**src/rtl/mult_div_unit_if.sv**
```systemverilog
// ---------------------------------------------------------------------------
// mult_div_unit_if
//
// Purpose: request/response bundle between the ALU pipeline and the
// iterative multiply/divide engine (mult_div_unit).
//
// Signals:
//   validIn    request strobe, taken only while readyOut is high
//   op         00 MULTU, 01 MULT, 10 DIVU, 11 DIV
//   SrcA       multiplicand / dividend
//   SrcB       multiplier / divisor
//   readyOut   engine is idle and can take a request
//   validOut   one-cycle completion pulse
//   Hi         product high half / remainder (held)
//   Lo         product low half / quotient (held)
//   divByZero  last divide had a zero divisor (held with Hi/Lo)
//
// Modports:
//   master  the requester (pipeline or testbench)
//   slave   the engine
// ---------------------------------------------------------------------------
interface mult_div_unit_if #(
  parameter int WIDTH = 32
);

  logic             validIn;
  logic [1:0]       op;
  logic [WIDTH-1:0] SrcA;
  logic [WIDTH-1:0] SrcB;
  logic             readyOut;
  logic             validOut;
  logic [WIDTH-1:0] Hi;
  logic [WIDTH-1:0] Lo;
  logic             divByZero;

  modport master (
    output validIn, op, SrcA, SrcB,
    input  readyOut, validOut, Hi, Lo, divByZero
  );

  modport slave (
    input  validIn, op, SrcA, SrcB,
    output readyOut, validOut, Hi, Lo, divByZero
  );

endinterface

```
**src/rtl/mult_div_unit.sv**
```systemverilog
// ---------------------------------------------------------------------------
// mult_div_unit
//
// Purpose: iterative multiply/divide engine for the HI/LO path. Executes
// MULTU, MULT, DIVU and DIV on WIDTH-bit operands. Multiply retires
// RADIX_BITS multiplier bits per cycle; divide is restoring, one quotient
// bit per cycle. Signed operations run on magnitudes and a final FIX cycle
// applies the signs and loads the held Hi/Lo result registers.
//
// Parameters:
//   WIDTH       operand width; Hi and Lo are WIDTH bits each
//   RADIX_BITS  multiplier bits per multiply iteration (1, 2, 4 or 8;
//               WIDTH must be a multiple of it)
//
// Ports:
//   clk    rising-edge clock
//   rst_n  asynchronous active-low reset
//   bus    mult_div_unit_if slave modport (validIn, op, SrcA, SrcB in;
//          readyOut, validOut, Hi, Lo, divByZero out); the interface must
//          be instantiated with the same WIDTH as this module
//
// Optional build macro:
//   MULT_EARLY_TERM_EN  when defined, a multiply finishes as soon as the
//                       remaining multiplier bits are all zero (and skips
//                       iteration entirely when |SrcA| is zero). Results are
//                       identical; only multiply latency changes.
// ---------------------------------------------------------------------------
module mult_div_unit #(
  parameter int WIDTH      = 32,
  parameter int RADIX_BITS = 2
) (
  input  logic           clk,
  input  logic           rst_n,
  mult_div_unit_if.slave bus
);

  localparam int MUL_ITERS = WIDTH / RADIX_BITS;
  localparam int DIV_ITERS = WIDTH;
  localparam int CW        = $clog2(WIDTH + 1);

  typedef enum logic [1:0] {
    IDLE = 2'd0,
    MUL  = 2'd1,
    DIV  = 2'd2,
    FIX  = 2'd3
  } state_t;

  state_t r_state;
  state_t w_nextState;

  // Working registers. During a multiply {r_accHi, r_accLo} is the 2*WIDTH
  // product accumulator. During a divide r_accHi is the partial remainder
  // and r_accLo starts as the dividend and fills up with quotient bits.
  logic [WIDTH-1:0]   r_accHi;
  logic [WIDTH-1:0]   r_accLo;
  // The |SrcA| magnitude is the operand consumed RADIX_BITS at a time, so the
  // early-termination latency follows the bit length of |SrcA|. The product
  // is the same either way round.
  logic [WIDTH-1:0]   r_mplier;
  // Shifted addend for multiply; its low half doubles as the divisor.
  logic [2*WIDTH-1:0] r_mcand;
  logic [CW-1:0]      r_count;
  logic               r_signA;
  logic               r_signB;
  logic               r_isMul;
  logic               r_dbzPending;

  // Held results.
  logic [WIDTH-1:0]   r_hi;
  logic [WIDTH-1:0]   r_lo;
  logic               r_dbz;
  logic               r_validOut;

  logic               w_ready;
  logic               w_accept;
  logic               w_signA;
  logic               w_signB;
  logic [WIDTH-1:0]   w_absA;
  logic [WIDTH-1:0]   w_absB;
  logic               w_isDbz;
  logic               w_mulSkip;
  logic               w_mulLast;
  logic               w_divLast;
  logic               w_mulDone;
  logic [WIDTH-1:0]   w_mplierNext;
  logic [2*WIDTH-1:0] w_partial;
  logic [2*WIDTH-1:0] w_accSum;
  logic [WIDTH:0]     w_trial;
  logic [WIDTH:0]     w_diff;
  logic               w_borrow;
  logic [WIDTH-1:0]   w_divRem;
  logic [WIDTH-1:0]   w_divQuot;
  logic [2*WIDTH-1:0] w_prod;
  logic [2*WIDTH-1:0] w_prodFixed;
  logic [WIDTH-1:0]   w_quotFixed;
  logic [WIDTH-1:0]   w_remFixed;

  // Request decode: magnitudes only matter for signed ops with a negative
  // operand. The most-negative value negates to itself, which read as
  // unsigned is exactly 2^(WIDTH-1), the magnitude we want.
  assign w_accept = bus.validIn && (r_state == IDLE);
  assign w_signA  = bus.op[0] & bus.SrcA[WIDTH-1];
  assign w_signB  = bus.op[0] & bus.SrcB[WIDTH-1];
  assign w_absA   = w_signA ? (-bus.SrcA) : bus.SrcA;
  assign w_absB   = w_signB ? (-bus.SrcB) : bus.SrcB;
  assign w_isDbz  = bus.op[1] && (bus.SrcB == '0);

  assign w_mulLast = (r_count == CW'(MUL_ITERS - 1));
  assign w_divLast = (r_count == CW'(DIV_ITERS - 1));

  assign w_mplierNext = r_mplier >> RADIX_BITS;

`ifdef MULT_EARLY_TERM_EN
  // Stop as soon as no set multiplier bits remain; a zero |SrcA| never
  // needs an iteration at all.
  assign w_mulDone = w_mulLast || (w_mplierNext == '0);
  assign w_mulSkip = (w_absA == '0);
`else
  assign w_mulDone = w_mulLast;
  assign w_mulSkip = 1'b0;
`endif

  // One radix digit times the shifted multiplicand. The multiplicand is
  // shifted at most WIDTH bits in total, so 2*WIDTH bits never overflow.
  assign w_partial = {{(2*WIDTH-RADIX_BITS){1'b0}}, r_mplier[RADIX_BITS-1:0]} * r_mcand;
  assign w_accSum  = {r_accHi, r_accLo} + w_partial;

  // Restoring divide step. The partial remainder is always below the
  // divisor, so the shifted value fits WIDTH+1 bits and the top bit of the
  // difference is a clean borrow flag.
  assign w_trial   = {r_accHi, r_accLo[WIDTH-1]};
  assign w_diff    = w_trial - {1'b0, r_mcand[WIDTH-1:0]};
  assign w_borrow  = w_diff[WIDTH];
  assign w_divRem  = w_borrow ? w_trial[WIDTH-1:0] : w_diff[WIDTH-1:0];
  assign w_divQuot = {r_accLo[WIDTH-2:0], ~w_borrow};

  // Sign correction applied in the FIX cycle. The remainder follows the
  // dividend's sign, the product and quotient follow signA^signB.
  assign w_prod      = {r_accHi, r_accLo};
  assign w_prodFixed = (r_signA ^ r_signB) ? (-w_prod) : w_prod;
  assign w_quotFixed = (r_signA ^ r_signB) ? (-r_accLo) : r_accLo;
  assign w_remFixed  = r_signA ? (-r_accHi) : r_accHi;

  // State register; reset drops any in-flight operation immediately.
  always_ff @(posedge clk or negedge rst_n) begin
    if (!rst_n) begin
      r_state <= IDLE;
    end else begin
      r_state <= w_nextState;
    end
  end

  // Next-state logic. A divide by zero has nothing to iterate, so it goes
  // straight to FIX where the fixed divide-by-zero result is published.
  always_comb begin
    w_nextState = r_state;
    w_ready     = 1'b0;
    case (r_state)
      IDLE: begin
        w_ready = 1'b1;
        if (w_accept) begin
          if (bus.op[1]) begin
            w_nextState = w_isDbz ? FIX : DIV;
          end else begin
            w_nextState = w_mulSkip ? FIX : MUL;
          end
        end
      end
      MUL: begin
        if (w_mulDone) begin
          w_nextState = FIX;
        end
      end
      DIV: begin
        if (w_divLast) begin
          w_nextState = FIX;
        end
      end
      FIX: begin
        w_nextState = IDLE;
      end
      default: begin
        w_nextState = IDLE;
      end
    endcase
  end

  // Datapath: operand capture on accept, one multiply or divide step per
  // cycle, and the result load in FIX. validOut is high only in the cycle
  // after FIX, which is already an IDLE cycle.
  always_ff @(posedge clk or negedge rst_n) begin
    if (!rst_n) begin
      r_accHi      <= '0;
      r_accLo      <= '0;
      r_mplier     <= '0;
      r_mcand      <= '0;
      r_count      <= '0;
      r_signA      <= 1'b0;
      r_signB      <= 1'b0;
      r_isMul      <= 1'b0;
      r_dbzPending <= 1'b0;
      r_hi         <= '0;
      r_lo         <= '0;
      r_dbz        <= 1'b0;
      r_validOut   <= 1'b0;
    end else begin
      r_validOut <= 1'b0;
      case (r_state)
        IDLE: begin
          if (w_accept) begin
            r_isMul      <= ~bus.op[1];
            r_signA      <= w_signA;
            r_signB      <= w_signB;
            r_dbzPending <= w_isDbz;
            r_count      <= '0;
            r_mplier     <= w_absA;
            r_mcand      <= {{WIDTH{1'b0}}, w_absB};
            if (bus.op[1]) begin
              // Divide by zero preloads the final raw result here.
              r_accHi <= w_isDbz ? bus.SrcA : '0;
              r_accLo <= w_isDbz ? '1 : w_absA;
            end else begin
              r_accHi <= '0;
              r_accLo <= '0;
            end
          end
        end
        MUL: begin
          {r_accHi, r_accLo} <= w_accSum;
          r_mplier           <= w_mplierNext;
          r_mcand            <= r_mcand << RADIX_BITS;
          r_count            <= r_count + CW'(1);
        end
        DIV: begin
          r_accHi <= w_divRem;
          r_accLo <= w_divQuot;
          r_count <= r_count + CW'(1);
        end
        FIX: begin
          r_validOut <= 1'b1;
          r_dbz      <= r_dbzPending;
          if (r_isMul) begin
            r_hi <= w_prodFixed[2*WIDTH-1:WIDTH];
            r_lo <= w_prodFixed[WIDTH-1:0];
          end else if (r_dbzPending) begin
            r_hi <= r_accHi;
            r_lo <= r_accLo;
          end else begin
            r_hi <= w_remFixed;
            r_lo <= w_quotFixed;
          end
        end
        default: begin
          r_validOut <= 1'b0;
        end
      endcase
    end
  end

  assign bus.readyOut  = w_ready;
  assign bus.validOut  = r_validOut;
  assign bus.Hi        = r_hi;
  assign bus.Lo        = r_lo;
  assign bus.divByZero = r_dbz;

endmodule

```
**src/flat_wrapper.sv**
```systemverilog
// flat-port wrapper written by rule: the top's interface ports become plain ports
module mult_div_unit_flat 
#(
  parameter int WIDTH      = 32,
  parameter int RADIX_BITS = 2
)
  (clk, rst_n, bus_validIn, bus_op, bus_SrcA, bus_SrcB, bus_readyOut, bus_validOut, bus_Hi, bus_Lo, bus_divByZero);
  mult_div_unit_if #(.WIDTH(WIDTH)) bus_i ();
  input  logic clk;
  input  logic rst_n;
  input wire logic [$bits(bus_i.validIn)-1:0] bus_validIn;
  input wire logic [$bits(bus_i.op)-1:0] bus_op;
  input wire logic [$bits(bus_i.SrcA)-1:0] bus_SrcA;
  input wire logic [$bits(bus_i.SrcB)-1:0] bus_SrcB;
  output wire logic [$bits(bus_i.readyOut)-1:0] bus_readyOut;
  output wire logic [$bits(bus_i.validOut)-1:0] bus_validOut;
  output wire logic [$bits(bus_i.Hi)-1:0] bus_Hi;
  output wire logic [$bits(bus_i.Lo)-1:0] bus_Lo;
  output wire logic [$bits(bus_i.divByZero)-1:0] bus_divByZero;
  assign bus_i.validIn = bus_validIn;
  assign bus_i.op = bus_op;
  assign bus_i.SrcA = bus_SrcA;
  assign bus_i.SrcB = bus_SrcB;
  assign bus_readyOut = bus_i.readyOut;
  assign bus_validOut = bus_i.validOut;
  assign bus_Hi = bus_i.Hi;
  assign bus_Lo = bus_i.Lo;
  assign bus_divByZero = bus_i.divByZero;
  mult_div_unit #(.WIDTH(WIDTH), .RADIX_BITS(RADIX_BITS)) u_core (.clk(clk), .rst_n(rst_n), .bus(bus_i));
endmodule
```
**config.mk**
```make
export PLATFORM = asap7
export DESIGN_NAME = mult_div_unit_flat
export DESIGN_NICKNAME = d
export VERILOG_FILES = /design/src/rtl/mult_div_unit_if.sv /design/src/rtl/mult_div_unit.sv /design/src/flat_wrapper.sv
export SDC_FILE = /design/constraint.sdc
export NUM_CORES = 1
export LEC_CHECK = 0
export BUFFER_PORTS_ARGS = -buffer_cell BUFx3_ASAP7_75t_R
export CELL_PAD_IN_SITES_DETAIL_PLACEMENT = 1
export CELL_PAD_IN_SITES_GLOBAL_PLACEMENT = 1
export CORE_MARGIN = 1.5
export CORE_UTILIZATION = 46
export CORNER = WC
export DETAILED_ROUTE_END_ITERATION = 6
export PLACE_DENSITY_LB_ADDON = 0.1
export SYNTH_ARGS = -nofsm -noshare
export SYNTH_HDL_FRONTEND = slang
export SYNTH_SLANG_ARGS = --single-unit
```
**constraint.sdc**
```tcl
# times in ps, capacitances in fF
create_clock -name clk -period 980 [get_ports clk]
set_clock_uncertainty 20 [all_clocks]
set_input_delay 49 -clock clk [delete_from_list [all_inputs] [get_ports clk]]
set_output_delay 49 -clock clk [all_outputs]
set_load 0.5 [all_outputs]
```
**asap7_excerpts/config.mk**
```make
# Some lines of asap7/config.mk
# The design's config.mk overrides what is set with ?=.
export DONT_USE_CELLS          = *x1p*_ASAP7* *xp*_ASAP7*
export DONT_USE_CELLS          += SDF* ICG*
export IO_PLACER_H             ?= M4
export IO_PLACER_V             ?= M5
export PLACE_DENSITY ?= 0.60
export MIN_ROUTING_LAYER       ?= M2
export MIN_CLK_ROUTING_LAYER   ?= M4
export MAX_ROUTING_LAYER       ?= M7
```
**asap7_excerpts/tech.lef**
```lef
# Some lines of asap7/lef/asap7_tech_1x_201209.lef
LAYER M1
  TYPE ROUTING ;
  DIRECTION VERTICAL ;
  PITCH 0.036 ;
  WIDTH 0.018 ;
END M1
LAYER M2
  TYPE ROUTING ;
  DIRECTION HORIZONTAL ;
  WIDTH 0.018 ;
  PITCH 0.045 0.036 ;
END M2
LAYER M3
  TYPE ROUTING ;
  DIRECTION VERTICAL ;
  PITCH 0.036 ;
  WIDTH 0.018 ;
END M3
LAYER M4
  TYPE ROUTING ;
  DIRECTION HORIZONTAL ;
  PITCH 0.048 ;
  WIDTH 0.024 ;
END M4
LAYER M5
  TYPE ROUTING ;
  DIRECTION VERTICAL ;
  PITCH 0.048 ;
  WIDTH 0.024 ;
END M5
LAYER M6
  TYPE ROUTING ;
  DIRECTION HORIZONTAL ;
  PITCH 0.064 ;
  WIDTH 0.032 ;
END M6
LAYER M7
  TYPE ROUTING ;
  DIRECTION VERTICAL ;
  PITCH 0.064 ;
  WIDTH 0.032 ;
  TYPE ROUTING ;
  DIRECTION VERTICAL ;
END M7
# Some lines of asap7/lef/asap7sc7p5t_28_R_1x_220121a.lef
SITE asap7sc7p5t
  CLASS CORE ;
  SIZE 0.054 BY 0.270 ;
END asap7sc7p5t
```
**asap7_excerpts/setRC.tcl**
```tcl
# Some lines of asap7/setRC.tcl
# kohm/um and fF/um, for estimates until the routed wires are extracted.
set_layer_rc -layer M2 -resistance 4.62311E-02 -capacitance 1.84542E-01
set_layer_rc -layer M3 -resistance 3.63251E-02 -capacitance 1.53955E-01
set_layer_rc -layer M4 -resistance 2.03083E-02 -capacitance 1.89434E-01
set_layer_rc -layer M5 -resistance 1.93005E-02 -capacitance 1.71593E-01
set_layer_rc -layer M6 -resistance 1.18619E-02 -capacitance 1.76146E-01
set_layer_rc -layer M7 -resistance 1.25311E-02 -capacitance 1.47030E-01
set_wire_rc -signal -resistance 3.23151E-02 -capacitance 1.73323E-01
set_wire_rc -clock -resistance 5.13971E-02 -capacitance 1.44549E-01
```
**asap7_excerpts/cells.lib**
```liberty
/* Excerpt of the cell library that the flow read, with its values unchanged. Cells: for some kinds
   of gate, the type with the most instances after synthesis (run 1). Some cells of the worst setup
   path after layout (run 1) are included. Some of that path's arcs have their delay table, with
   only the index points near the path's slews and loads. Where several tables fit an arc's edges,
   the slowest sets its delay; tables that set no delay on this path are left out. All files have
   the units and conditions of the first. Everything else is left out. */
/* asap7/lib/NLDM/asap7sc7p5t_AO_RVT_SS_nldm_211120.lib.gz */
library (asap7sc7p5t_AO_RVT_SS_nldm_211120) {
  delay_model : table_lookup;
  capacitive_load_unit (1,ff);
  leakage_power_unit : "1pW";
  time_unit : "1ps";
  voltage_unit : "1V";
  nom_temperature : 100;
  nom_voltage : 0.63;
  operating_conditions (PVT_0P63V_100C) {
    process : 1;
    temperature : 100;
    voltage : 0.63;
  }
  lu_table_template (delay_template_7x7_x1) {
    variable_1 : input_net_transition;
    variable_2 : total_output_net_capacitance;
  }
  cell (AO32x1_ASAP7_75t_R) {
    area : 0.11664;
    pin (Y) {
      direction : output;
      function : "(A1 * A2 * A3) + (B1 * B2)";
      max_capacitance : 46.08;
      timing () {
        related_pin : "A3";
        timing_sense : positive_unate;
        timing_type : combinational;
        when : "(A1 * A2 * B1 * !B2)";
        cell_rise (delay_template_7x7_x1) {
          index_1 ("10, 20");
          index_2 ("0.72, 1.44, 2.88");
          values ( \
            "34.5884, 40.4984, 50.7772", \
            "36.7287, 42.633, 52.9088" \
          );
        }
      }
    }
    pin (A1) {
      direction : input;
      capacitance : 0.466978;
      rise_capacitance : 0.464106;
      fall_capacitance : 0.466978;
    }
    pin (A2) {
      direction : input;
      capacitance : 0.382854;
      rise_capacitance : 0.382854;
      fall_capacitance : 0.380172;
    }
    pin (A3) {
      direction : input;
      capacitance : 0.431154;
      rise_capacitance : 0.431154;
      fall_capacitance : 0.427334;
    }
    pin (B1) {
      direction : input;
      capacitance : 0.415392;
      rise_capacitance : 0.415392;
      fall_capacitance : 0.415157;
    }
    pin (B2) {
      direction : input;
      capacitance : 0.373094;
      rise_capacitance : 0.373094;
      fall_capacitance : 0.368904;
    }
  }
}
/* asap7/lib/NLDM/asap7sc7p5t_INVBUF_RVT_SS_nldm_220122.lib.gz */
library (asap7sc7p5t_INVBUF_RVT_SS_nldm_211120) {
  cell (INVx1_ASAP7_75t_R) {
    area : 0.04374;
    leakage_power () {
      value : 707.158;
    }
    pin (Y) {
      direction : output;
      function : "!A";
      max_capacitance : 46.08;
    }
    pin (A) {
      direction : input;
      capacitance : 0.578766;
      rise_capacitance : 0.578766;
      fall_capacitance : 0.578112;
    }
  }
}
/* asap7/lib/NLDM/asap7sc7p5t_OA_RVT_SS_nldm_211120.lib.gz */
library (asap7sc7p5t_OA_RVT_SS_nldm_211120) {
  lu_table_template (delay_template_7x7_x1) {
    variable_1 : input_net_transition;
    variable_2 : total_output_net_capacitance;
  }
  cell (OA211x2_ASAP7_75t_R) {
    area : 0.11664;
    pin (Y) {
      direction : output;
      function : "(A1 * B * C) + (A2 * B * C)";
      max_capacitance : 92.16;
      timing () {
        related_pin : "B";
        timing_sense : positive_unate;
        timing_type : combinational;
        when : "(A1 * A2 * C)";
        cell_fall (delay_template_7x7_x1) {
          index_1 ("10, 20, 40");
          index_2 ("1.44, 2.88");
          values ( \
            "54.3689, 60.5942", \
            "57.5715, 63.7942", \
            "64.5959, 70.8144" \
          );
        }
      }
    }
    pin (A1) {
      direction : input;
      capacitance : 0.452518;
      rise_capacitance : 0.450054;
      fall_capacitance : 0.452518;
    }
    pin (A2) {
      direction : input;
      capacitance : 0.481403;
      rise_capacitance : 0.481403;
      fall_capacitance : 0.480953;
    }
    pin (B) {
      direction : input;
      capacitance : 0.364942;
      rise_capacitance : 0.364942;
      fall_capacitance : 0.359935;
    }
    pin (C) {
      direction : input;
      capacitance : 0.375156;
      rise_capacitance : 0.375156;
      fall_capacitance : 0.368269;
    }
  }
}
/* asap7/lib/NLDM/asap7sc7p5t_SEQ_RVT_SS_nldm_220123.lib */
library (asap7sc7p5t_SEQ_RVT_SS_nldm_220123) {
  cell (DFFASRHQNx1_ASAP7_75t_R) {
    area : 0.37908;
    leakage_power () {
      value : 4004.39;
    }
    pin (QN) {
      direction : output;
      function : "IQN";
      max_capacitance : 46.08;
    }
    pin (CLK) {
      direction : input;
      capacitance : 0.433982;
      rise_capacitance : 0.433982;
      fall_capacitance : 0.433396;
    }
    pin (D) {
      direction : input;
      capacitance : 0.527811;
      rise_capacitance : 0.527811;
      fall_capacitance : 0.521693;
    }
    pin (RESETN) {
      direction : input;
      capacitance : 0.704025;
      rise_capacitance : 0.704025;
      fall_capacitance : 0.701066;
    }
    pin (SETN) {
      direction : input;
      capacitance : 1.02641;
      rise_capacitance : 1.02641;
      fall_capacitance : 1.0259;
    }
    ff (IQN,IQNN) {
      clear : "!SETN";
      clocked_on : "CLK";
      next_state : "!D";
      preset : "!RESETN";
    }
  }
}
/* asap7/lib/NLDM/asap7sc7p5t_SIMPLE_RVT_SS_nldm_211120.lib.gz */
library (asap7sc7p5t_SIMPLE_RVT_SS_nldm_211120) {
  lu_table_template (delay_template_7x7_x1) {
    variable_1 : input_net_transition;
    variable_2 : total_output_net_capacitance;
  }
  cell (AND2x2_ASAP7_75t_R) {
    area : 0.08748;
    leakage_power () {
      value : 2258.46;
    }
    pin (Y) {
      direction : output;
      function : "(A * B)";
      max_capacitance : 92.16;
      timing () {
        related_pin : "A";
        timing_sense : positive_unate;
        timing_type : combinational;
        cell_fall (delay_template_7x7_x1) {
          index_1 ("20, 40");
          index_2 ("1.44, 2.88");
          values ( \
            "34.9035, 39.6551", \
            "42.3114, 47.0452" \
          );
        }
      }
    }
    pin (A) {
      direction : input;
      capacitance : 0.447496;
      rise_capacitance : 0.447496;
      fall_capacitance : 0.437154;
    }
    pin (B) {
      direction : input;
      capacitance : 0.490388;
      rise_capacitance : 0.489888;
      fall_capacitance : 0.490388;
    }
  }
  cell (FAx1_ASAP7_75t_R) {
    area : 0.20412;
    pin (CON) {
      direction : output;
      function : "(!A * !B) + (!A * !CI) + (!B * !CI)";
      max_capacitance : 46.08;
      timing () {
        related_pin : "A";
        timing_sense : negative_unate;
        timing_type : combinational;
        when : "(B * !CI)";
        cell_rise (delay_template_7x7_x1) {
          index_1 ("10, 20");
          index_2 ("0.72, 1.44, 2.88");
          values ( \
            "30.7195, 40.033, 58.4913", \
            "33.7142, 43.0608, 61.5018" \
          );
        }
      }
    }
    pin (SN) {
      direction : output;
      function : "(A * B * !CI) + (A * !B * CI) + (!A * B * CI) + (!A * !B * !CI)";
      max_capacitance : 46.08;
    }
    pin (A) {
      direction : input;
      capacitance : 1.68142;
      rise_capacitance : 1.68142;
      fall_capacitance : 1.67812;
    }
    pin (B) {
      direction : input;
      capacitance : 1.83977;
      rise_capacitance : 1.83875;
      fall_capacitance : 1.83977;
    }
    pin (CI) {
      direction : input;
      capacitance : 1.3961;
      rise_capacitance : 1.3915;
      fall_capacitance : 1.3961;
    }
  }
  cell (NOR2x1_ASAP7_75t_R) {
    area : 0.08748;
    pin (Y) {
      direction : output;
      function : "(!A * !B)";
      max_capacitance : 46.08;
      timing () {
        related_pin : "B";
        timing_sense : negative_unate;
        timing_type : combinational;
        cell_fall (delay_template_7x7_x1) {
          index_1 ("80, 160");
          index_2 ("0.72, 1.44");
          values ( \
            "27.8939, 35.2207", \
            "38.4387, 48.4326" \
          );
        }
      }
    }
    pin (A) {
      direction : input;
      capacitance : 0.940205;
      rise_capacitance : 0.913092;
      fall_capacitance : 0.940205;
    }
    pin (B) {
      direction : input;
      capacitance : 0.955654;
      rise_capacitance : 0.955654;
      fall_capacitance : 0.953931;
    }
  }
  cell (XNOR2x2_ASAP7_75t_R) {
    area : 0.16038;
    pin (Y) {
      direction : output;
      function : "(A * B) + (!A * !B)";
      max_capacitance : 92.16;
      timing () {
        related_pin : "A";
        timing_sense : negative_unate;
        timing_type : combinational;
        when : "!B";
        cell_fall (delay_template_7x7_x1) {
          index_1 ("80, 160");
          index_2 ("1.44, 2.88");
          values ( \
            "70.9354, 76.5282", \
            "83.8612, 89.4026" \
          );
        }
      }
    }
    pin (A) {
      direction : input;
      capacitance : 0.902191;
      rise_capacitance : 0.901377;
      fall_capacitance : 0.902191;
    }
    pin (B) {
      direction : input;
      capacitance : 0.858791;
      rise_capacitance : 0.858791;
      fall_capacitance : 0.773648;
    }
  }
}
```
**The excerpt's cells in the synthesized netlist (run 1)**

Cells by type:

| cell | count | area (µm²) |
|---|---|---|
| INVx1 | 284 | 12.422 |
| AND2x2 | 239 | 20.908 |
| DFFASRHQNx1 | 238 | 90.221 |
| XNOR2x2 | 213 | 34.161 |
| NOR2x1 | 153 | 13.384 |
| FAx1 | 63 | 12.860 |
| AO32x1 | 33 | 3.849 |
| OA211x2 | 26 | 3.033 |
| types not in the excerpt (34) | 1593 | 170.003 |
| total | 2842 | 360.840 |

**Cell delays on the worst setup path of the routed design (run 1)**

Loads are pin plus wire capacitance. Wire resistance can move a delay away from a plain table lookup.

- Kind: reg-to-reg
- Clock arrival at the launching flip-flop: 124.2 ps

Arc by arc:

| cell | arc | edges | input wire delay (ps) | input transition (ps) | fanout | load capacitance (fF) | cell delay (ps) | output arrival (ps) |
|---|---|---|---|---|---|---|---|---|
| DFFASRHQNx1 | CLK to QN | rise to rise | 0.0 | 24.4 | 6 | 5.45 | 123.5 | 247.7 |
| XNOR2x2 | A to Y | rise to fall | 1.1 | 99.8 | 2 | 1.99 | 76.2 | 325.0 |
| OR5x1 | E to Y | fall to fall | 0.1 | 23.2 | 2 | 1.75 | 83.6 | 408.7 |
| AND2x2 | A to Y | fall to fall | 0.1 | 37.9 | 1 | 1.76 | 42.6 | 451.4 |
| FAx1 | A to CON | fall to rise | 0.1 | 17.3 | 2 | 1.80 | 46.8 | 498.3 |
| INVx1 | A to Y | rise to fall | 0.1 | 96.7 | 1 | 0.96 | 28.9 | 527.3 |
| MAJx2 | C to Y | fall to fall | 0.1 | 31.2 | 2 | 1.56 | 48.9 | 576.3 |
| OA21x2 | A2 to Y | fall to fall | 0.2 | 21.6 | 3 | 2.89 | 45.9 | 622.4 |
| OR3x1 | B to Y | fall to fall | 0.5 | 25.4 | 1 | 0.64 | 46.1 | 669.0 |
| OA211x2 | B to Y | fall to fall | 0.1 | 17.7 | 2 | 2.13 | 59.7 | 728.8 |
| OA222x2 | C2 to Y | fall to fall | 0.3 | 28.1 | 2 | 3.15 | 60.9 | 790.1 |
| AOI211x1 | A2 to Y | fall to rise | 1.0 | 31.1 | 5 | 5.54 | 70.7 | 861.8 |
| NOR2x1 | B to Y | rise to fall | 1.0 | 133.7 | 1 | 0.88 | 37.0 | 899.7 |
| XNOR2x2 | B to Y | fall to rise | 0.1 | 37.2 | 1 | 0.57 | 48.4 | 948.2 |
| AO32x1 | A3 to Y | rise to rise | 0.0 | 14.2 | 1 | 1.22 | 39.6 | 987.9 |
| OA31x2 | A3 to Y | rise to rise | 0.1 | 32.0 | 1 | 0.56 | 41.0 | 1028.9 |

- Data arrival time: 1029.0 ps
- Required time: 1051.2 ps
- Slack: 22.2 ps

==> results.py, run 1 <==
metrics = {
    "outcome": {
        "status": "finished clean",
    },
    "flow_run": {
        "timing.max_cap.violations": 0,
    },
    "synthesis": {
        "yosysWarningCount": 1,
        "post_synth_xor_area_fraction_pct": 13.3,
        "post-synth-top-count-cell": "INVx1_ASAP7_75t_R",
        "yosys.cell_types.count": 42,
        "synth.yosys.seq_area_share_pct": 25.0,
        "synth_compound_area_share_pct": 25.9,
        "ys_async_sr_fraction_pct": 100,
        "post-synth-top-area-cell": "DFFASRHQNx1_ASAP7_75t_R",
        "synthTopCellsByCount": "INVx1_ASAP7_75t_R, AND2x2_ASAP7_75t_R, AO21x1_ASAP7_75t_R, DFFASRHQNx1_ASAP7_75t_R, XNOR2x2_ASAP7_75t_R",
        "synthCells": 2842,
        "synthAdderAreaFrac_pct": 6.25,
        "combinational_family_with_the_most_area_after_synthesis": "compound AO/OA/AOI/OAI gates",
        "yosys.area_share.simple_pct": 22.2,
        "syn-mean-instance-area_um2": 0.127,
        "netlist.area_leader.share_pct": 25.0,
        "synth-seq-cells": 238,
        "post_synth_main_area_contributors": "DFFASRHQNx1_ASAP7_75t_R, XNOR2x2_ASAP7_75t_R, AND2x2_ASAP7_75t_R",
        "cell_area_after_technology_mapping_um2": 361,
        "dominantRegCellSynth": "DFFASRHQNx1_ASAP7_75t_R",
    },
    "final_layout": {
        "n_antenna_cell": 0,
        "area_growth_pct": 11.1,
        "fillCellCount": 5464,
        "drive_gt1_share_pct": 42.4,
        "register_area_um2": 90.2,
        "multi_input_area_um2": 244,
        "fin_area_um2": 401,
        "nNetsFinal": 3395,
        "finish.utilization_pct": 51.6,
    },
    "worst_setup_path": {
        "worst_setup_path_end_kind": "register",
        "cp.required_ps": 1051,
        "cpLargestDelayFamily": "compound AO/OA/AOI/OAI gates",
        "cpMostUsedCell": "XNOR2x2_ASAP7_75t_R",
        "crit_path_dat_ps": 1029,
        "worst_path_largest_cell_delay_ps": 124,
        "crit_path_cell_trace": "XNOR2x2 -> OR5x1 -> AND2x2 -> FAx1 -> INVx1 -> MAJx2 -> OA21x2 -> OR3x1 -> OA211x2 -> OA222x2 -> AOI211x1 -> NOR2x1 -> XNOR2x2 -> AO32x1 -> OA31x2",
        "critPathKind": "register to register",
        "worst_setup_path_start_kind": "register",
        "timing.critical_path.buf_inv": 1,
        "timing.critical_path.fanout_max": 6,
        "critPathSlowestCell": "DFFASRHQNx1_ASAP7_75t_R",
    },
    "clocking": {
        "clock_slew_at_the_register_clock_pins_of_the_worst_setup_and_hold_paths_ps": 24,
        "numCtsBuffers": 17,
        "h-tree-depth": 1,
        "clock_tree_from_tritoncts": "built",
        "worst_skew_pair.late_latency_ps": 126,
        "ctsRootBufferMaster": "BUFx8_ASAP7_75t_R",
        "cts_sinks": 238,
        "cts_buffer_depth": 3,
    },
    "grt": {
        "first_global_vias": 26100,
        "grt_use_total_pct": 14.2,
        "grt_first_pass_wirelength_um": 16800,
        "grt_remaining_overflow": 0,
        "grt_max_degree": 67,
    },
    "sta": {
        "hold_ws_ps": 3.43,
        "slew_violations": 0,
        "relSlewSlack_pct": 20.2,
        "clock.fmax_ghz": 1.04,
        "tightestPinTransition_ps": 255,
        "min_period_over_period_pct": 97.7,
        "setup-violations-final": 0,
        "timing_hold_violations_final": 0,
        "timing.final.crit_period_ps": 958,
        "tns_ps": 0,
        "rsz0062_at_grt": "no",
    },
    "placed_design": {
        "final_weighted_congestion_of_routability_driven_global_placement": 0.646,
        "detailedPlacementHpwl_um": 9380,
        "port_buffers": 135,
        "postPlaceCellArea_um2": 387,
    },
    "die": {
        "overall_die_width_um": 31.0,
        "start_util_pct": 46.4,
        "fp.dieH_um": 31.0,
        "floorplan.rows": 103,
        "design.die.area_um2": 961,
        "number_of_top_level_design_ports": 136,
        "placeableCoreArea_um2": 778,
    },
    "drt": {
        "antenna_violating_nets_post_route": 0,
        "routed_wire_length_per_instance_um": 3.33,
        "vias": 29800,
        "drc": 0,
        "detail_route.vias_per_cell": 8.43,
        "detail_route.wirelength_um": 11700,
        "1st_pass_router_iterations": 5,
        "drtIter0Drc": 882,
    },
    "pwr": {
        "p_per_area_nw_per_um2": 7550,
        "p_leak_nw": 4170,
        "report.power.total_mw": 3.03,
        "ir_worst_vdd_mv": 3.11,
    },
    "hold_path": {
        "hold_wc_path_type": "input pin to register",
    },
}
area by class of cell:
class | instances | share of cell area [%]
multi-input cells | 2131 | 60.9
flip-flops and latches | 238 | 22.5
repair buffers | 353 | 7.30
inverters | 284 | 3.10
tie cells | 238 | 2.60
well taps | 258 | 1.88
clock buffers | 23 | 1.51
clock inverters | 6 | 0.196
flip-flops by register name, summed over array words and instances (netlist names), 2 cells and up:
register	cells
u_core.bus.Hi	32
u_core.bus.Lo	32
u_core.r_accHi	32
u_core.r_accLo	32
u_core.r_count	6
u_core.r_mcand	64
u_core.r_mplier	32
u_core.r_state	2
layer usage:
metal	wire length [um]	up-vias	share of wire, %	track usage [%]
M7	0	-	0	0
M6	5	0	0.043	0
M5	200	4	1.7	1.67
M4	1760	160	15	5.32
M3	5320	2196	45	26.9
M2	4460	17200	38	35.5
M1	-	10200	-	-
cell families after synthesis:
group           after synthesis
flops                       238
buf+inv                     472
other cells                   1
fa+ha+maj                   137
xor+xnor                    300
simple gates                888
compound gates              806
where the power goes:
group / internal [mW] / switching [mW]
clock network: 0.104 / 0.0922
logic: 1.20 / 1.15
registers: 0.363 / 0.107
total: 1.67 / 1.35
worst paths after layout:
check                                        start                 end  slack [ps]  cells past startpoint
worst max-delay path             u_core.r_mcand[1]   u_core.r_accHi[9]          22                     15
min in group asynchronous                    rst_n  u_core.r_accLo[17]          13                      5
worst max register to register   u_core.r_mcand[1]   u_core.r_accHi[9]          22                     15
worst min-delay path                   bus_SrcB[9]   u_core.r_mcand[9]           3                      5
worst min register to register  u_core.r_mplier[6]  u_core.r_mplier[6]          62                      1
max in group asynchronous                    rst_n  u_core.r_mcand[50]         835                      5
per-stage QoR:
stage	cells	setup slack [ps]
after floorplan	3079	5.92
after global placement	3405	25.2
after detailed placement	3405	11.5
after CTS	3512	3.62
after global routing	3531	4.90
final	3531	22.2
layout by cell type, fill, tap and decap left out, drive strengths merged, types with 146 or more instances in the layout:
cell type	instances
XNOR2	215
NAND2	146
BUF	376
TIEHI	238
AO21	238
DFFASRHQN	238
OA21	190
NOR2	154
INV	289
AND2	239
worst reg2reg max path, delay by kind of cell, from the launching register on:
family / cells / stage delay, ps
AOI/OAI and AO/OA: 6 / 320
xor gates and xnor gates: 2 / 126
buffers and inverters: 1 / 29
DFF: 1 / 123
adders and majority gates: 2 / 96
and+or+nand+nor: 4 / 211
what timing repair did:
action                                 in CTS  in global routing
hold buffers                               78                  0
endpoints found under the hold margin     151                  0
setup buffers                               0                 19
setup endpoints to repair                   1                 12
pin swaps                                   1                 11
(Power assumes the default switching activity.)
==> inputs of run 2 (changes only) <==
Settings changed: ABC_AREA set to 0, CORE_MARGIN 1.5 to unset.
==> run 2 against run 1 <==
Compared with the run above:
- utilization grew 0.25 points
- cell count grew 0.82%
- critical path type unchanged
- critical path depth shrank 2
- sequential cell count is the same
- hold slack gained 1.9 ps
- clock power is essentially flat
- design area grew 0.49%
==> results.py, run 2 (same netlist as run 1, synthesis figures left out) <==
metrics = {
    "worst_setup_path": {
        "rr_worst_depth": 13,
        "worst_setup_path_end_kind": "register",
        "worst_path_largest_cell_delay_ps": 156,
        "crit-reg2reg-launch": "u_core.r_mcand[11]",
        "critPathSlowestCell": "FAx1_ASAP7_75t_R",
        "cpLargestDelayFamily": "compound AO/OA/AOI/OAI gates",
        "setup.reg_to_reg.worst_slack_ps": 22,
        "timing.critical_path.buf_inv": 0,
        "crit_path_cell_trace": "NOR2x1 -> FAx1 -> XOR2x2 -> NAND2x1 -> OR2x2 -> OR3x1 -> OA222x2 -> AO21x1 -> OAI21x1 -> AOI211x1 -> XNOR2x2 -> AO221x1 -> OA21x2",
        "crit_path_dat_ps": 1028,
        "cp.required_ps": 1051,
        "worst_setup_path_start_kind": "register",
        "rr_endpoint": "u_core.r_accHi[31]",
        "timing.critical_path.fanout_max": 6,
        "critPathKind": "register to register",
    },
    "final_layout": {
        "final_cell_mix": "INVx1_ASAP7_75t_R, AND2x2_ASAP7_75t_R, DFFASRHQNx1_ASAP7_75t_R, TIEHIx1_ASAP7_75t_R, AO21x1_ASAP7_75t_R",
        "layout_commonest_cell": "INVx1_ASAP7_75t_R",
        "finish.utilization_pct": 51.8,
        "drive_gt1_share_pct": 42.9,
        "largest_register_ffs": 64,
        "n_antenna_cell": 0,
        "area_growth_pct": 11.7,
        "fin_area_um2": 403,
        "top_register": "u_core.r_mcand",
        "nNetsFinal": 3424,
    },
    "sta": {
        "min_period_over_period_pct": 97.7,
        "tightestPinTransition_ps": 312,
        "setup-violations-final": 0,
        "relSlewSlack_pct": 2.65,
        "tns_ps": 0,
        "timing.final.crit_period_ps": 958,
        "clock.fmax_ghz": 1.04,
        "rsz0062_at_grt": "no",
        "slew_violations": 0,
        "timing_hold_violations_final": 0,
    },
    "hold_path": {
        "hold_wc_path_type": "input pin to register",
        "timing.hold.worst_endpoint": "u_core.r_mcand[7]",
        "holdCritStartpoint": "bus_SrcB[7]",
        "timing.hold.worst_path_depth": 5,
    },
    "die": {
        "placeableCoreArea_um2": 778,
        "design.die.area_um2": 900,
        "start_util_pct": 46.4,
        "floorplan.rows": 103,
        "number_of_top_level_design_ports": 136,
        "fp.dieH_um": 30.0,
        "overall_die_width_um": 30.0,
    },
    "clocking": {
        "cts_sinks": 238,
        "clock_slew_at_the_register_clock_pins_of_the_worst_setup_and_hold_paths_ps": 26,
        "ctsRootBufferMaster": "BUFx8_ASAP7_75t_R",
        "worst_skew_pair.late_latency_ps": 126,
        "cts_buffer_depth": 3,
        "h-tree-depth": 1,
        "clock_tree_from_tritoncts": "built",
        "numCtsBuffers": 17,
    },
    "drt": {
        "antenna_violating_nets_post_route": 0,
        "wl_m2_um": 4380,
        "topRoutingLayerUsed": "M5",
        "drc": 0,
        "detail_route.wirelength_um": 11700,
        "wire_length_on_m4_um": 1810,
        "1st_pass_router_iterations": 6,
        "vias": 30100,
        "detail_route.vias_per_cell": 8.46,
        "routed_wire_length_per_instance_um": 3.30,
        "drtIter0Drc": 689,
        "m3RoutedLength_um": 5380,
    },
    "flow_run": {
        "timing.max_cap.violations": 0,
    },
    "grt": {
        "grt_first_pass_wirelength_um": 16700,
        "grt_use_total_pct": 15.3,
        "grt_remaining_overflow": 0,
        "grt_max_degree": 78,
        "first_global_vias": 26300,
    },
    "pwr": {
        "ir_worst_vdd_mv": 3.35,
        "report.power.total_mw": 3.05,
        "p_per_area_nw_per_um2": 7580,
        "p_leak_nw": 4190,
    },
    "placed_design": {
        "postPlaceCellArea_um2": 387,
        "final_weighted_congestion_of_routability_driven_global_placement": 0.631,
        "detailedPlacementHpwl_um": 9310,
        "port_buffers": 135,
    },
    "outcome": {
        "status": "finished clean",
    },
}
-- run 2: cell count changes in the layout (fill, tap and decap cells not counted), sizes merged --
| cell | previous run | this run |
|---|---|---|
| BUF | 376 | 406 |
| CKINVDC | 1 | 0 |
-- run 2: through the flow --
stage,hold slack (ps),worst slack [ps],std cells
global placement,46.6,9.77,3415
floorplan,0.752,5.92,3079
global route,1.14,2.30,3560
CTS,0.402,1.31,3528
detailed placement,48.0,-2.44,3415
finish,5.34,22.3,3560
-- run 2: power by group --
group | leakage [nW] | internal (mW) | switching (mW)
clock | 139 | 0.105 | 0.0887
sequential | 541 | 0.363 | 0.100
combinational | 3510 | 1.22 | 1.17
-- run 2: worst max-delay path by stage --
stage / endpoint / start / cells after the start / slack [ps]
floorplan: u_core.r_accHi[29] / u_core.r_mplier[0] / 18 / 6
global placement: u_core.r_accHi[30] / u_core.r_mplier[1] / 14 / 10
detailed placement: u_core.r_accHi[26] / u_core.r_mplier[1] / 14 / -2
CTS: u_core.r_accHi[27] / u_core.r_mplier[1] / 15 / 1
global route: u_core.r_accHi[17] / u_core.r_mplier[1] / 15 / 2
finish: u_core.r_accHi[31] / u_core.r_mcand[11] / 13 / 22
-- run 2: final cells by class --
type / count / area [um^2]
Clock inverter: 5 / 0.467
Timing Repair Buffer: 382 / 31.4
Clock buffer: 24 / 6.20
Tie cell: 238 / 10.4
Tap cell: 258 / 7.52
Sequential cell: 238 / 90.2
Inverter: 284 / 12.5
Fill cell: 5488 / 375
Multi-Input combinational cell: 2131 / 244
-- run 2: per-layer routing --
| layer | GRT usage [%] | vias up |
|---|---|---|
| M1 | - | 10300 |
| M3 | 29.3 | 2348 |
| M4 | 5.05 | 141 |
| M5 | 1.66 | 0 |
| M7 | 0 | - |
| M6 | 0 | 0 |
| M2 | 38.7 | 17400 |
-- run 2: what timing repair did --
action | 4_1_cts | 5_1_grt
hold endpoints to repair | 152 | 1
setup buffers | 1 | 31
pin swaps | 1 | 18
hold buffers | 83 | 1
setup endpoints to repair | 2 | 21
-- run 2: worst register-to-register path, delay by kind of cell, from the launching register on --
kind / cells / stage delay [ps]
simple gates: 4 / 170
fa+ha+maj: 1 / 156
compound gates: 6 / 282
xor+xnor: 2 / 146
flops: 1 / 147
==> inputs of run 3 (changes only) <==
Settings changed: ABC_AREA 0 to 1, CORE_MARGIN set to 1.5, CORE_UTILIZATION 46 to 45.
==> run 3 against run 2 <==
Compared with the run above:
- first-iteration DRC count fell by 22%
- area after synthesis is 8.1% higher
- combinational power is 97% lower
- via count is 3.5% higher
- sequential cell count stayed put
- critical path type unchanged
- highest routed layer is now M6
==> results.py, run 3 <==
metrics = {
    "sta": {
        "tns_ps": 0,
        "slew_violations": 0,
        "setup-violations-final": 0,
        "timing.final.crit_period_ps": 918,
        "postLayoutSetupSlackWorst_ps": 61.8,
        "min_period_over_period_pct": 93.7,
        "clock.fmax_ghz": 1.09,
        "relSlewSlack_pct": 15.9,
        "hold_ws_ps": 6.14,
        "rsz0062_at_grt": "no",
        "tightestPinTransition_ps": 269,
        "timing_hold_violations_final": 0,
    },
    "clocking": {
        "clock_tree_from_tritoncts": "built",
        "worst_skew_pair.late_latency_ps": 136,
        "clock_slew_at_the_register_clock_pins_of_the_worst_setup_and_hold_paths_ps": 25,
        "cts.hold.buffers_added": 110,
        "h-tree-depth": 1,
        "ctsRootBufferMaster": "BUFx8_ASAP7_75t_R",
        "postCtsSetupRepairBufs": 0,
        "cts_sinks": 238,
        "cts_buffer_depth": 3,
        "numCtsBuffers": 18,
    },
    "worst_setup_path": {
        "worst_setup_path_start_kind": "register",
        "setup.reg_to_reg.worst_slack_ps": 62,
        "crit_path_cell_trace": "BUFx2 -> BUFx6f -> BUFx6f -> NOR2x1 -> FAx1 -> XOR2x2 -> INVx1 -> OA21x2 -> INVx1 -> AO21x1 -> AO21x1 -> NAND2x1 -> NAND2x1 -> AO21x1 -> AOI21x1 -> AOI21x1 -> NAND2x1 -> AOI21x1",
        "worst_setup_path_end_kind": "register",
        "critPathSlowestCell": "FAx1_ASAP7_75t_R",
        "worst_path_largest_cell_delay_ps": 109,
        "crit_path_dat_ps": 991,
        "cp.required_ps": 1052,
        "critPathKind": "register to register",
        "timing.critical_path.fanout_max": 28,
    },
    "final_layout": {
        "area_growth_pct": 9.13,
        "layout_commonest_cell": "INVx1_ASAP7_75t_R",
        "n_antenna_cell": 0,
        "top_register": "u_core.r_mcand",
        "largest_register_ffs": 64,
        "final_cell_mix": "INVx1_ASAP7_75t_R, NOR2x1_ASAP7_75t_R, AO21x1_ASAP7_75t_R",
        "nNetsFinal": 3859,
        "drive_gt1_share_pct": 27.8,
    },
    "drt": {
        "routed_wire_length_per_instance_um": 3.12,
        "vias": 31200,
        "1st_pass_router_iterations": 7,
        "drc": 0,
        "detail_route.wirelength_um": 12500,
        "detail_route.vias_per_cell": 7.77,
        "drtIter0Drc": 534,
        "antenna_violating_nets_post_route": 0,
    },
    "pwr": {
        "ir_worst_vdd_mv": 0.884,
        "p_leak_nw": 5480,
        "report.power.total_mw": 0.428,
        "p_per_area_nw_per_um2": 1000,
    },
    "grt": {
        "grt_remaining_overflow": 0,
        "first_global_vias": 28500,
        "groute.layer.m4.usage_pct": 3.34,
        "grt_use_total_pct": 14.0,
        "grt_first_pass_wirelength_um": 17800,
        "busiest_layer": "M2",
        "grt_max_degree": 69,
        "use_m3_pct": 29.1,
        "grt.m2_usage_pct": 34.0,
    },
    "placed_design": {
        "port_buffers": 135,
        "final_weighted_congestion_of_routability_driven_global_placement": 0.662,
        "preCtsSetupSlack_ps": 79.2,
        "detailedPlacementHpwl_um": 10400,
    },
    "die": {
        "placeableCoreArea_um2": 858,
        "overall_die_width_um": 32.4,
        "floorplan.rows": 108,
        "number_of_top_level_design_ports": 136,
        "design.die.area_um2": 1050,
        "fp.dieH_um": 32.4,
        "start_util_pct": 45.5,
    },
    "synthesis": {
        "synthTopCellsByCount": "INVx1_ASAP7_75t_R, NOR2x1_ASAP7_75t_R, AO21x1_ASAP7_75t_R, AND2x2_ASAP7_75t_R, DFFASRHQNx1_ASAP7_75t_R",
        "yosys.area_share.simple_pct": 24.7,
        "synthAdderAreaFrac_pct": 3.97,
        "post_synth_xor_area_fraction_pct": 11.0,
        "synth_compound_area_share_pct": 27.6,
        "dominantRegCellSynth": "DFFASRHQNx1_ASAP7_75t_R",
        "synth-seq-cells": 238,
        "synth.yosys.seq_area_share_pct": 23.1,
        "yosys.cell_types.count": 45,
        "post-synth-top-count-cell": "INVx1_ASAP7_75t_R",
        "combinational_family_with_the_most_area_after_synthesis": "compound AO/OA/AOI/OAI gates",
        "post_synth_main_area_contributors": "DFFASRHQNx1_ASAP7_75t_R, NOR2x1_ASAP7_75t_R, XOR2x2_ASAP7_75t_R",
        "ys_async_sr_fraction_pct": 100,
        "netlist.area_leader.share_pct": 23.1,
        "cell_area_after_technology_mapping_um2": 390,
        "synthCells": 3361,
        "syn-mean-instance-area_um2": 0.116,
        "post-synth-top-area-cell": "DFFASRHQNx1_ASAP7_75t_R",
        "yosysWarningCount": 1,
    },
    "flow_run": {
        "timing.max_cap.violations": 0,
    },
    "hold_path": {
        "hold_wc_path_type": "input pin to register",
    },
    "outcome": {
        "status": "finished clean",
    },
}
[run 3: cell types whose count changed after synthesis, moves of 127 or more]
cell and change:
NOR2x1_ASAP7_75t_R +276, INVx1_ASAP7_75t_R +201, AOI21x1_ASAP7_75t_R +164, XNOR2x2_ASAP7_75t_R -159, OAI21x1_ASAP7_75t_R +143, AO21x1_ASAP7_75t_R +132
XOR2x2_ASAP7_75t_R +127
[run 3: stage by stage]
step                      std cells  utilization (%)  area [um^2]
after floorplan                3598                -          401
after global placement         3868             47.8          410
after detailed placement       3868             47.8          410
after CTS                      4009             49.6          426
after global routing           4009             49.6          426
final                          4009             49.6          426
[run 3: worst max-delay path: cells and delay by family (launching register included)]
kind	cells	cell delay, ps
fa+ha+maj	1	109
simple gates	4	97
buf+inv	5	229
flops	1	89
compound gates	7	222
xor+xnor	1	80
[run 3: logic make-up after synthesis]
group           after synthesis
xor+xnor                    268
compound gates             1013
fa+ha+maj                    83
flops                       238
other cells                   1
buf+inv                     693
simple gates               1065
[run 3: worst paths after layout]
kind	endpoint	cells past startpoint	from
worst max-delay path	u_core.r_accHi[28]	18	u_core.r_mplier[1]
worst min-delay path	u_core.r_dbzPending	5	bus_validIn
worst max register to register	u_core.r_accHi[28]	18	u_core.r_mplier[1]
worst min register to register	u_core.bus.Lo[5]	1	u_core.bus.Lo[5]
max in group asynchronous	u_core.r_mcand[15]	6	rst_n
min in group asynchronous	u_core.bus.divByZero	5	rst_n
[run 3: power by group]
part	switching, mW	total, mW	internal [mW]
combinational	0.0428	0.0814	0.0338
clock	0.0932	0.201	0.108
sequential	0	0.145	0.144
total	0.136	0.428	0.286
[run 3: cell type report]
| cell class | instances | area [um^2] |
|---|---|---|
| fillers | 6245 | 432 |
| multi-input cells | 2429 | 263 |
| flip-flops and latches | 238 | 90.2 |
| repair buffers | 305 | 25.2 |
| inverters | 497 | 22.1 |
| tie cells | 238 | 10.4 |
| well taps | 271 | 7.90 |
| clock buffers | 26 | 6.33 |
| clock inverters | 5 | 1.01 |
[run 3: routing by layer]
metal / wire (um) / up-vias
M3: 6110 / 1945
M1: - / 11200
M5: 199 / 2
M4: 1550 / 154
M7: 0 / -
M2: 4640 / 17900
M6: 1 / 0
